==> src/rtl/weasel_pkg.sv <==
// Shared types and helpers for the dispatch stage and its entry queue.
package weasel_pkg;

  // Bits needed to hold an occupancy value in 0..size.
  function automatic int unsigned size_width(input int unsigned size);
    return $clog2(size + 1);
  endfunction

  typedef enum logic {
    DISP_EMPTY,
    DISP_HOLD
  } dispatch_state_e;

  // Default per-lane entry payload.
  typedef logic [3:0] entry_t;

endpackage

==> src/rtl/dispatch_stage_if.sv <==
// Decode-to-dispatch bundle handshake: per-lane valid/data plus a single ready.
interface dispatch_stage_if
  import weasel_pkg::*;
#(
  parameter int unsigned Producers = 2,
  parameter type         T         = entry_t
);

  logic [Producers-1:0] valid;
  T     [Producers-1:0] data;
  logic                 ready;

  modport master (output valid, output data, input ready);
  modport slave  (input valid, input data, output ready);

endinterface

==> src/rtl/dispatch_compact.sv <==
// Packs the set lanes of a bundle toward lane 0, preserving lane order, and counts them.
module dispatch_compact #(
  parameter int unsigned Producers = 2,
  parameter type         T         = logic [3:0],
  localparam int unsigned CntW     = $clog2(Producers + 1)
) (
  input  logic [Producers-1:0] valid,
  input  T     [Producers-1:0] data,
  output T     [Producers-1:0] packed_data,
  output logic [CntW-1:0]      cnt
);

  int unsigned idx;

  // Lane k lands in slot idx, where idx counts set lanes below k; unused slots read zero.
  always_comb begin
    packed_data = '0;
    idx         = 0;
    for (int unsigned k = 0; k < Producers; k++) begin
      if (valid[k]) begin
        for (int unsigned j = 0; j < Producers; j++) begin
          if (idx == j) begin
            packed_data[j] = data[k];
          end
        end
        idx = idx + 1;
      end
    end
    cnt = CntW'(idx);
  end

endmodule

==> src/rtl/dispatch_stage.sv <==
// Dispatch stage: registers a compacted decode bundle and pushes it into the entry
// queue only when the whole bundle fits in the queue's free space.
// Optional build macro DISPATCH_STALL_COUNT_EN adds a saturating stall-cycle counter.
module dispatch_stage
  import weasel_pkg::*;
#(
  parameter int unsigned Size      = 4,
  parameter type         T         = entry_t,
  parameter int unsigned Producers = 2
) (
  input  logic                        i_clk,
  input  logic                        i_rst_n,
  dispatch_stage_if.slave             up,
  input  logic                        i_flush,
  input  logic [size_width(Size)-1:0] i_size,
  output logic [Producers-1:0]        o_push,
  output T     [Producers-1:0]        o_data
`ifdef DISPATCH_STALL_COUNT_EN
  ,
  output logic [15:0]                 o_stall_cnt
`endif
);

  localparam int unsigned SizeW = size_width(Size);
  localparam int unsigned CntW  = $clog2(Producers + 1);

  dispatch_state_e      state_q, state_d;
  logic [CntW-1:0]      cnt_q, cnt_d;
  T     [Producers-1:0] data_q, data_d;

  T     [Producers-1:0] cmp_data;
  logic [CntW-1:0]      cmp_cnt;

  logic                 hold_valid;
  logic [SizeW:0]       free;
  logic                 fits;
  logic                 accept;

  dispatch_compact #(
    .Producers (Producers),
    .T         (T)
  ) u_compact (
    .valid       (up.valid),
    .data        (up.data),
    .packed_data (cmp_data),
    .cnt         (cmp_cnt)
  );

  // Room check against the reported occupancy; pops this cycle are deliberately not credited.
  always_comb begin
    hold_valid = (state_q == DISP_HOLD);
    free       = (SizeW + 1)'(Size) - {1'b0, i_size};
    fits       = hold_valid && (32'(cnt_q) <= 32'(free));
    up.ready   = !i_rst_n || !hold_valid || fits;
    accept     = up.ready && (|up.valid) && !i_flush;
  end

  // Queue-facing outputs: contiguous push from lane 0, data shown even while stalled.
  always_comb begin
    o_push = '0;
    for (int unsigned k = 0; k < Producers; k++) begin
      o_push[k] = i_rst_n && fits && !i_flush && (32'(k) < 32'(cnt_q));
    end
    o_data = (i_rst_n && hold_valid) ? data_q : '0;
  end

  // Next-state: load on accept, drain to empty once pushed, flush overrides everything.
  always_comb begin
    state_d = state_q;
    cnt_d   = cnt_q;
    data_d  = data_q;
    case (state_q)
      DISP_EMPTY: begin
        if (accept) begin
          state_d = DISP_HOLD;
          cnt_d   = cmp_cnt;
          data_d  = cmp_data;
        end
      end
      DISP_HOLD: begin
        if (accept) begin
          cnt_d  = cmp_cnt;
          data_d = cmp_data;
        end else if (fits) begin
          state_d = DISP_EMPTY;
          cnt_d   = '0;
        end
      end
      default: begin
        state_d = DISP_EMPTY;
        cnt_d   = '0;
      end
    endcase
    if (i_flush) begin
      state_d = DISP_EMPTY;
      cnt_d   = '0;
    end
  end

  // State register with synchronous active-low reset.
  always_ff @(posedge i_clk) begin
    if (!i_rst_n) begin
      state_q <= DISP_EMPTY;
      cnt_q   <= '0;
      data_q  <= '0;
    end else begin
      state_q <= state_d;
      cnt_q   <= cnt_d;
      data_q  <= data_d;
    end
  end

`ifdef DISPATCH_STALL_COUNT_EN
  logic [15:0] stall_cnt_q;

  // Counts cycles a held bundle waits for room; saturates, cleared only by reset.
  always_ff @(posedge i_clk) begin
    if (!i_rst_n) begin
      stall_cnt_q <= '0;
    end else if (hold_valid && !fits && !i_flush && (stall_cnt_q != 16'hFFFF)) begin
      stall_cnt_q <= stall_cnt_q + 16'd1;
    end
  end

  assign o_stall_cnt = stall_cnt_q;
`endif

  // Queue occupancy beyond capacity means the queue and this stage disagree on Size.
  size_legal_a: assert property (@(posedge i_clk) disable iff (!i_rst_n)
    32'(i_size) <= Size);

endmodule
==> src/flat_wrapper.sv <==
// flat-port wrapper written by rule: the top's interface ports become plain ports
module dispatch_stage_flat import weasel_pkg::*;
#(
  parameter int unsigned Size      = 4,
  parameter type         T         = entry_t,
  parameter int unsigned Producers = 2
)
  (i_clk, i_rst_n, i_flush, i_size, o_push, o_data, up_valid, up_data, up_ready);
  dispatch_stage_if #(.Producers(Producers), .T(T)) up_i ();
  input  logic i_clk;
  input  logic i_rst_n;
  input  logic i_flush;
  input  logic [size_width(Size)-1:0] i_size;
  output logic [Producers-1:0] o_push;
  output T     [Producers-1:0] o_data;
  input wire logic [$bits(up_i.valid)-1:0] up_valid;
  input wire logic [$bits(up_i.data)-1:0] up_data;
  output wire logic [$bits(up_i.ready)-1:0] up_ready;
  assign up_i.valid = up_valid;
  assign up_i.data = up_data;
  assign up_ready = up_i.ready;
  dispatch_stage #(.Size(Size), .T(T), .Producers(Producers)) u_core (.i_clk(i_clk), .i_rst_n(i_rst_n), .up(up_i), .i_flush(i_flush), .i_size(i_size), .o_push(o_push), .o_data(o_data));
endmodule
==> config.mk <==
export PLATFORM = asap7
export DESIGN_NAME = dispatch_stage_flat
export DESIGN_NICKNAME = d
export VERILOG_FILES = /design/src/rtl/weasel_pkg.sv /design/src/rtl/dispatch_stage_if.sv /design/src/rtl/dispatch_compact.sv /design/src/rtl/dispatch_stage.sv /design/src/flat_wrapper.sv
export SDC_FILE = /design/constraint.sdc
export NUM_CORES = 1
export LEC_CHECK = 0
export ABC_CLOCK_PERIOD_IN_PS = 350
export BUFFER_PORTS_ARGS = -buffer_cell BUFx4_ASAP7_75t_R
export CORE_ASPECT_RATIO = 1.2
export CORE_MARGIN = 0.75
export CORE_UTILIZATION = 50
export CORNER = BC
export DETAILED_ROUTE_END_ITERATION = 16
export PLACE_DENSITY = 0.9
export SETUP_SLACK_MARGIN = 10.0
export SYNTH_ARGS = -nofsm -noshare
export SYNTH_HDL_FRONTEND = slang
export SYNTH_SLANG_ARGS = --single-unit
==> constraint.sdc <==
# times in ps, capacitances in fF
create_clock -name i_clk -period 350 [get_ports i_clk]
set_input_delay 52.5 -clock i_clk [delete_from_list [all_inputs] [get_ports i_clk]]
set_output_delay 52.5 -clock i_clk [all_outputs]
set_load 2 [all_outputs]
==> impl_metrics.yaml, run 1 <==
run_status:
  status: "finished, final reports clean"
detailed_routing:
  first_iter_violations: 26
  vias: 910
  drc: 0
  wl_m2_um: 77
  m4_length_um: 13
  wl_um: 200
  vias_per_cell: 5.76
  ant_nets: 0
  routedWlPerCell_um: 1.27
  routed-wl-m3_um: 98
  dr.pass1.iters: 3
timing:
  slew_headroom: 0.867
  hold_viol: 0
  fin_crit_ps: 265
  setup_viol_count_final: 0
  finalMaxSlewViolations: 0
  worst_slew_pin_slew_ps: 42.7
  whs_ps: 49.7
  skew_ps: 1.62
  fin_setup_tns_ps: 0
  rsz0062_at_grt: "false"
  finalCritPeriodShare: 0.757
  clock.fmax_mhz: 3780
setup_path:
  path_class: "reg -> out"
  arrival_ps: 212
  required_ps: 298
  cp_slowest_cell: "DFFHQNx1"
  slowest_delay_ps: 54
  crit_family: "simple AND/OR/NAND/NOR gates"
  crit_chain: "OR2x6 -> AOI211x1 -> OR4x1 -> OR3x2 -> INVx1 -> BUFx4"
  critical_path_peak_fanout: 6
  worstSetupStartpointType: "register"
  endpoint_kind: "primary output"
  cp.buffers_inverters: 2
cts:
  cts_hold_buffers: 0
  clkLatencyLatePin_ps: 29
  cts.sinks: 11
  cts_setup_buffers: 0
  cts-htree-levels: 1
  clk_path_buf_depth: 2
  cts_buffers: 3
  cts_root_buf: "BUFx2"
  clk_pin_slew_ps: 15
  cts_resized: 0
  cts_tree: "done"
pwr:
  power_density_nw_per_um2: 7200
  p_leak_nw: 9.48
  irDropWorstVdd_uv: 2600
job:
  maxCapViolations: 0
placement:
  place_congestion: 0.488
  dp_hpwl_um: 169
  dp_cells: 154
  io_buffers: 26
die:
  fp-row-count: 18
  pin_count: 27
  fp.dieW_um: 5.80
  dieArea_um2: 38.7
  start_util: 0.536
  core_um2: 20.7
  die_height_um: 6.66
synthesis:
  syn_avg_cell_area_um2: 0.116
  ys_ff_latch: 11
  synth.distinct_cells: 22
  ys_warn_count: 1
  synthesis.nets: 112
  synth_seq_area_share: 0.289
  synthCells: 96
  syn-cell-area_um2: 11.1
grt:
  grtUsageTotal: 0.0686
  first_global_vias: 959
  grt_pass1_wl_um: 351
  grt_overflow_total: 0
  grt_max_degree: 25
final_layout:
  drive_gt1_frac: 0.426
  antenna_cells: 0
  syn_to_final_growth_pct: 33.3
  final_common_cell: "BUFx4"
  instances_no_fill: 158
  finish.utilization: 0.714
  layout_common_cells: "BUFx4, INVx1, DFFHQNx1"
  finalNetCount: 139
min_path:
  hold_class: "in -> reg"
## sequential cells by signal, indices dropped and copies added, names as in the netlist
name	cells
u_core.hold_valid	1
u_core.data_q	8
u_core.cnt_q	2
## power breakdown
part	switching [W]	leakage (nW)	total (W)	internal [W]
Sequential	0.00000107	1.79	0.0000511	0.0000501
Combinational	0.0000119	7.51	0.0000247	0.0000128
Clock	0.0000157	0.174	0.0000308	0.0000152
Total	0.0000286	9.48	0.000107	0.0000780
## metal layers
layer,track usage,vias to the layer above,share of wire
M7,0,-,0
M6,0,0,0
M5,0.0378,0,0.050
M4,0.0120,12,0.065
M3,0.147,43,0.49
M2,0.138,461,0.39
M1,-,394,-
## worst register-to-register path, stage delays in order (launching register included)
cell      delay (ps)
DFFHQNx1          54
OR2x6             24
AOI211x1          18
OR4x1             37
OA211x2           32
AO21x2            18
## layout make-up
cell class                      count  area [µm²]
Multi-Input combinational cell     63        6.82
Fill cell                         112        5.92
Sequential cell                    11        3.21
Timing Repair Buffer               26        2.65
Tap cell                           36        1.05
Inverter                           18       0.787
Clock buffer                        4       0.292
## cell families after synthesis
| family | count (synthesis) | share of synthesized area |
|---|---|---|
| AO/OA/AOI/OAI | 30 | 0.333 |
| flip-flops | 11 | 0.289 |
| buffers and inverters | 22 | 0.0971 |
| AND/OR/NAND/NOR | 33 | 0.281 |
## synth_stat cells
library cell   n  area share
OR2x2          2       0.016
OR4x1          3       0.028
AO21x1         9       0.071
NOR2x1         4       0.031
OA211x2       10        0.10
OR2x6          1       0.016
AND2x2         3       0.024
DFFHQNx1      11        0.29
NAND2x1        3       0.024
AND3x1        10       0.079
BUFx2          4       0.026
OA31x2         1       0.020
OA21x2         1      0.0092
INVx1         18       0.071
AO22x1         3       0.035
AO31x2         1       0.021
AO211x2        1       0.021
AND4x1         6       0.055
AO21x2         1      0.0092
OR3x2          1      0.0092
AOI21x1        1       0.010
AOI211x1       2       0.031
## metrics by stage
stage	worst slack, ps	cell area (µm²)	total power [W]
floorplan	142	11.1	0.0000689
global placement	109	14.5	0.0000770
detailed placement	106	14.5	0.0000773
CTS	86.8	14.8	0.000107
global route	79.0	14.8	0.000110
finish	85.2	14.8	0.000107
## final timing paths
kind | startpoint | endpoint | slack [ps] | depth (start not counted)
min | up_valid[1] | u_core.hold_valid | 50 | 3
max reg2reg | u_core.cnt_q[1] | u_core.cnt_q[1] | 167 | 5
max | u_core.cnt_q[1] | o_push[1] | 85 | 6
min reg2reg | u_core.hold_valid | u_core.hold_valid | 60 | 2
No activity file was read; power rests on OpenSTA's default activity.
==> run 2: changes to the inputs <==
ABC_AREA = 1   (was default)
ABC_CLOCK_PERIOD_IN_PS = 232   (was 350)
CORE_UTILIZATION = 47   (was 50)
PLACE_DENSITY = 0.88   (was 0.9)
clock period = 232 ps   (was 350 ps; I/O delays follow)
==> run 2 against run 1 <==
Net effect: routed wire length down 1.0%; core utilization decreased by 7.3 points; register-to-register slack worse by 110 ps; worst setup slack worse by 67 ps; synthesized cell count up 9.4%; critical endpoint unchanged; critical path type unchanged; area after synthesis increased by 8.5%; global-route usage is 0.23 points lower; highest routed layer unchanged.
==> impl_metrics.yaml, run 2 <==
run_status:
  status: "finished, final reports clean"
cts:
  cts.sinks: 11
  clkLatencyLatePin_ps: 29
  cts_hold_buffers: 0
  clk_path_buf_depth: 2
  cts_tree: "done"
  cts_buffers: 3
  clk_pin_slew_ps: 15
  cts-htree-levels: 1
  cts_root_buf: "BUFx2"
die:
  pin_count: 27
  core_um2: 24.8
  fp-row-count: 20
  dieArea_um2: 43.2
  start_util: 0.486
  die_height_um: 7.05
  fp.dieW_um: 6.12
detailed_routing:
  first_iter_violations: 1
  ant_nets: 0
  drc: 0
  vias: 848
  routedWlPerCell_um: 1.14
  vias_per_cell: 4.90
  dr.pass1.iters: 2
  wl_um: 198
setup_path:
  r2r_setup_slack_ps: 54
  crit_start: "u_core.cnt_q[0]"
  path_class: "reg -> out"
  slowest_delay_ps: 52
  r2r-start: "u_core.hold_valid"
  endpoint_kind: "primary output"
  critical_path_peak_fanout: 4
  cp_slowest_cell: "DFFHQNx2"
  required_ps: 197
  rr_worst_depth: 6
  crit_chain: "NAND2x2 -> AOI21x1 -> NOR2x1 -> NOR2x1 -> AND3x1 -> BUFx4"
  r2r_end: "u_core.data_q[3]"
  worstSetupStartpointType: "register"
  arrival_ps: 179
  cp-endpoint: "o_push[1]"
  cpMostUsedCell: "NOR2x1"
grt:
  grtUsageTotal: 0.0663
  grt_max_degree: 12
  grt_overflow_total: 0
  grt_pass1_wl_um: 361
  first_global_vias: 926
timing:
  rsz0062_at_grt: "false"
  finalCritPeriodShare: 0.921
  fin_setup_tns_ps: 0
  finalMaxSlewViolations: 0
  worst_slew_pin_slew_ps: 65.1
  whs_ps: 25.5
  skew_ps: 1.55
  clock.fmax_mhz: 4680
  worst_slack_ps: 18.2
  slew_headroom: 0.797
  fin_crit_ps: 214
  setup_viol_count_final: 0
  hold_viol: 0
synthesis:
  synth_area_leaders: "DFFHQNx1, NOR2x1, OAI21x1"
  synth_ff_type: "DFFHQNx1"
  synth_seq_area_share: 0.266
  yosysTopAreaCell: "DFFHQNx1"
  syn_avg_cell_area_um2: 0.115
  ys_warn_count: 1
  synthesis.nets: 121
  yosys-top-cells-count: "INVx1, NOR2x1, OAI21x1, DFFHQNx1, AOI21x1"
  synth.distinct_cells: 17
  syn-cell-area_um2: 12.1
  synth-async-reset-ratio: 0
  synth_top_area_share: 0.266
  ys_ff_latch: 11
  synthCells: 105
placement:
  io_buffers: 26
  dp_hpwl_um: 179
  dp_cells: 168
  place_congestion: 0.487
  place_ws_ps: 41.6
final_layout:
  largest_reg_flops: 8
  instances_no_fill: 173
  layout_common_cells: "BUFx4, INVx1, NOR2x1"
  largest-register: "u_core.data_q"
  syn_to_final_growth_pct: 31.8
  antenna_cells: 0
  nFillCells: 145
  finalNetCount: 150
  finish.utilization: 0.641
  drive_gt1_frac: 0.361
  final_common_cell: "BUFx4"
pwr:
  power_density_nw_per_um2: 10900
  irDropWorstVdd_uv: 5630
  p_leak_nw: 9.21
min_path:
  hold_class: "in -> reg"
job:
  maxCapViolations: 0
==> run 2: worst min path at each step <==
stage	start	end	slack, ps	cells after the start
6_report	i_rst_n	u_core.data_q[0]	25	3
5_1_grt	i_rst_n	u_core.data_q[0]	26	3
4_1_cts	i_rst_n	u_core.data_q[0]	25	3
3_5_place_dp	u_core.data_q[5]	u_core.data_q[5]	47	3
3_3_place_gp	u_core.data_q[7]	u_core.data_q[7]	47	3
2_1_floorplan	u_core.data_q[4]	u_core.data_q[4]	45	3
==> run 2: worst max-delay path, delay by kind of cell (launching register included) <==
family	cells	cell delay (ps)
AO/OA/AOI/OAI	1	17
buffers and inverters	1	19
flip-flops	1	52
AND/OR/NAND/NOR	4	61
==> run 2: timing repair <==
item / CTS / global route
setup buffers: 1 / 0
endpoints found under the setup margin: 1 / 2
resized for setup: 0 / 2
pin swaps: 1 / 0
==> run 2: area by class of cell <==
class / instances / area [µm²] / share of cell area
sequential: 11 / 3.24 / 0.204
timing repair buffer: 27 / 2.74 / 0.172
tap: 40 / 1.17 / 0.0734
clock buffer: 4 / 0.292 / 0.0183
inverter: 19 / 0.860 / 0.0541
multi-input combinational: 72 / 7.60 / 0.478
==> run 2: cells by family (layout without fill, tap and decap cells) <==
family | after synthesis | count (layout) | share of synthesized area
AO/OA/AOI/OAI | 27 | 27 | 0.264
buffers and inverters | 22 | 50 | 0.104
AND/OR/NAND/NOR | 45 | 45 | 0.366
flip-flops | 11 | 11 | 0.266
==> run 2: metrics by stage <==
step	total power (W)	instance area, µm²
6_report	0.000173	15.9
5_1_grt	0.000178	15.9
4_1_cts	0.000173	15.9
3_5_place_dp	0.000129	15.5
3_3_place_gp	0.000128	15.5
2_1_floorplan	0.000116	12.1
==> run 2: report_power, final <==
part / internal (W) / leakage [nW] / total [W] / switching [W]
Sequential: 0.0000758 / 1.88 / 0.0000787 / 0.00000284
Clock: 0.0000228 / 0.174 / 0.0000462 / 0.0000234
Combinational: 0.0000209 / 7.16 / 0.0000477 / 0.0000267
Total: 0.000120 / 9.21 / 0.000173 / 0.0000529
==> run 2: layer usage <==
layer / vias up / wire length, µm / global-route usage
M1: 386 / - / -
M2: 417 / 68 / 0.127
M3: 33 / 108 / 0.140
M4: 12 / 11 / 0.0216
M5: 0 / 10 / 0.0345
M6: 0 / 0 / 0
M7: - / 0 / 0
==> run 3: changes to the inputs <==
PLACE_DENSITY = 0.74   (was 0.88)
SKIP_LAST_GASP = 1   (was default)
==> run 3 against run 2 <==
Net effect: clock skew grew 0.12 ps; via count up 5.0%; fmax up 0.59%; die area unchanged; critical path depth stayed put; combinational power about the same; final cell count unchanged; power increased by 0.49%; count of clock-buffer cells in the layout did not move; critical path type unchanged; critical endpoint is now o_push[0]; highest routed layer unchanged.
==> impl_metrics.yaml, run 3 (synthesized netlist as in run 2, its figures left out) <==
die:
  core_um2: 24.8
  die_height_um: 7.05
  dieArea_um2: 43.2
  pin_count: 27
  fp-row-count: 20
  fp.dieW_um: 6.12
  start_util: 0.486
setup_path:
  crit_family: "simple AND/OR/NAND/NOR gates"
  cp.depth: 6
  arrival_ps: 178
  path_class: "reg -> out"
  critical_path_peak_fanout: 4
  slowest_delay_ps: 52
  cpMostUsedCell: "NOR2x1"
  crit_chain: "NAND2x2 -> AOI21x1 -> NOR2x1 -> NOR2x1 -> AND3x1 -> BUFx4"
  cp_slowest_cell: "DFFHQNx2"
  endpoint_kind: "primary output"
  required_ps: 197
  rr_worst_depth: 6
  worstSetupStartpointType: "register"
  cp.buffers_inverters: 1
final_layout:
  largest_reg_flops: 8
  seqCellArea_um2: 3.24
  layout_common_cells: "BUFx4, INVx1, NOR2x1"
  finalNetCount: 150
  multi_input_area_um2: 7.60
  final_common_cell: "BUFx4"
  finish.utilization: 0.641
  nFillCells: 151
  drive_gt1_frac: 0.361
  syn_to_final_growth_pct: 31.8
  antenna_cells: 0
  largest-register: "u_core.data_q"
grt:
  grt_pass1_wl_um: 353
  grtUsageTotal: 0.0655
  grt_max_degree: 12
  grt_overflow_total: 0
  first_global_vias: 927
detailed_routing:
  m4_length_um: 15
  vias_per_cell: 5.14
  routed-wl-m3_um: 99
  wl_um: 195
  first_iter_violations: 5
  drc: 0
  routedWlPerCell_um: 1.13
  ant_nets: 0
  vias: 890
  wl_m2_um: 71
  dr.pass1.iters: 2
min_path:
  hold_class: "in -> reg"
  worstHoldPathCells: 3
timing:
  setup_viol_count_final: 0
  rsz0062_at_grt: "false"
  fin_crit_ps: 213
  fin_setup_tns_ps: 0
  clock.fmax_mhz: 4710
  hold_viol: 0
  finalCritPeriodShare: 0.916
  finalMaxSlewViolations: 0
  slew_headroom: 0.799
  worst_slew_pin_slew_ps: 64.4
  skew_ps: 1.67
placement:
  dp_hpwl_um: 168
  place_congestion: 0.481
  io_buffers: 26
cts:
  cts_tree: "done"
  cts_root_buf: "BUFx2"
  cts_buffers: 3
  clk_path_buf_depth: 2
  cts.sinks: 11
  clk_pin_slew_ps: 15
  clkLatencyLatePin_ps: 29
  cts-htree-levels: 1
pwr:
  internal_power_w: 0.000120
  netSwitchingFraction: 0.310
  irDropWorstVdd_uv: 4170
  seqPwrFrac: 0.453
  finalPower_w: 0.000173
  power_density_nw_per_um2: 10900
  p_comb_frac: 0.275
  p_clk_frac: 0.272
  switching_power_w: 0.0000538
  p_leak_nw: 9.21
run_status:
  status: "finished, final reports clean"
job:
  maxCapViolations: 0
-- run 3: worst reg2reg max path, stage delays in order (launching register included) --
cell,delay (ps)
DFFHQNx1,41
INVx1,20
NAND2x2,17
BUFx3,26
OAI21x1,28
AND2x2,30
NOR2x2,7
-- run 3: layer usage --
layer / vias up / track usage / part of all wire
M7: - / 0 / 0
M1: 386 / - / -
M5: 0 / 0.0305 / 0.041
M3: 36 / 0.135 / 0.51
M6: 0 / 0 / 0
M2: 454 / 0.128 / 0.36
M4: 14 / 0.0258 / 0.077
-- run 3: per-stage QoR --
stage | setup slack, ps | std cells | hold slack [ps] | instance area (µm²)
detailed placement | 41.7 | 168 | 47.0 | 15.5
global route | 10.7 | 173 | 24.7 | 15.9
floorplan | 61.9 | 105 | 45.5 | 12.1
global placement | 44.5 | 168 | 46.7 | 15.5
CTS | 13.7 | 173 | 25.3 | 15.9
finish | 19.5 | 173 | 25.7 | 15.9
-- run 3: area by class of cell --
cell class,count,area share
clock buffers,4,0.0183
inverters,19,0.0541
multi-input cells,72,0.478
flip-flops and latches,11,0.204
well taps,40,0.0734
repair buffers,27,0.172
-- run 3: worst paths after layout --
path,startpoint,to,slack (ps)
worst max register to register,u_core.hold_valid,u_core.data_q[1],55
worst max-delay path,u_core.cnt_q[0],o_push[0],19
worst min register to register,u_core.data_q[4],u_core.data_q[4],47
worst min-delay path,i_rst_n,u_core.data_q[0],26
-- run 3: power groups by stage --
stage	clock (W)	combinational, W	sequential (W)
final	0.0000472	0.0000476	0.0000786
after global routing	0.0000509	0.0000503	0.0000787
after CTS	0.0000476	0.0000480	0.0000785
after detailed placement	0	0.0000476	0.0000809
after global placement	0	0.0000474	0.0000809
after floorplan	0	0.0000357	0.0000806
-- run 3: repair_timing --
item                       CTS  global route
setup buffers                1             0
hold buffers                 0             0
setup endpoints to repair    1             2
resized for setup            0             2
cloned                       0             0
pin swaps                    1             0
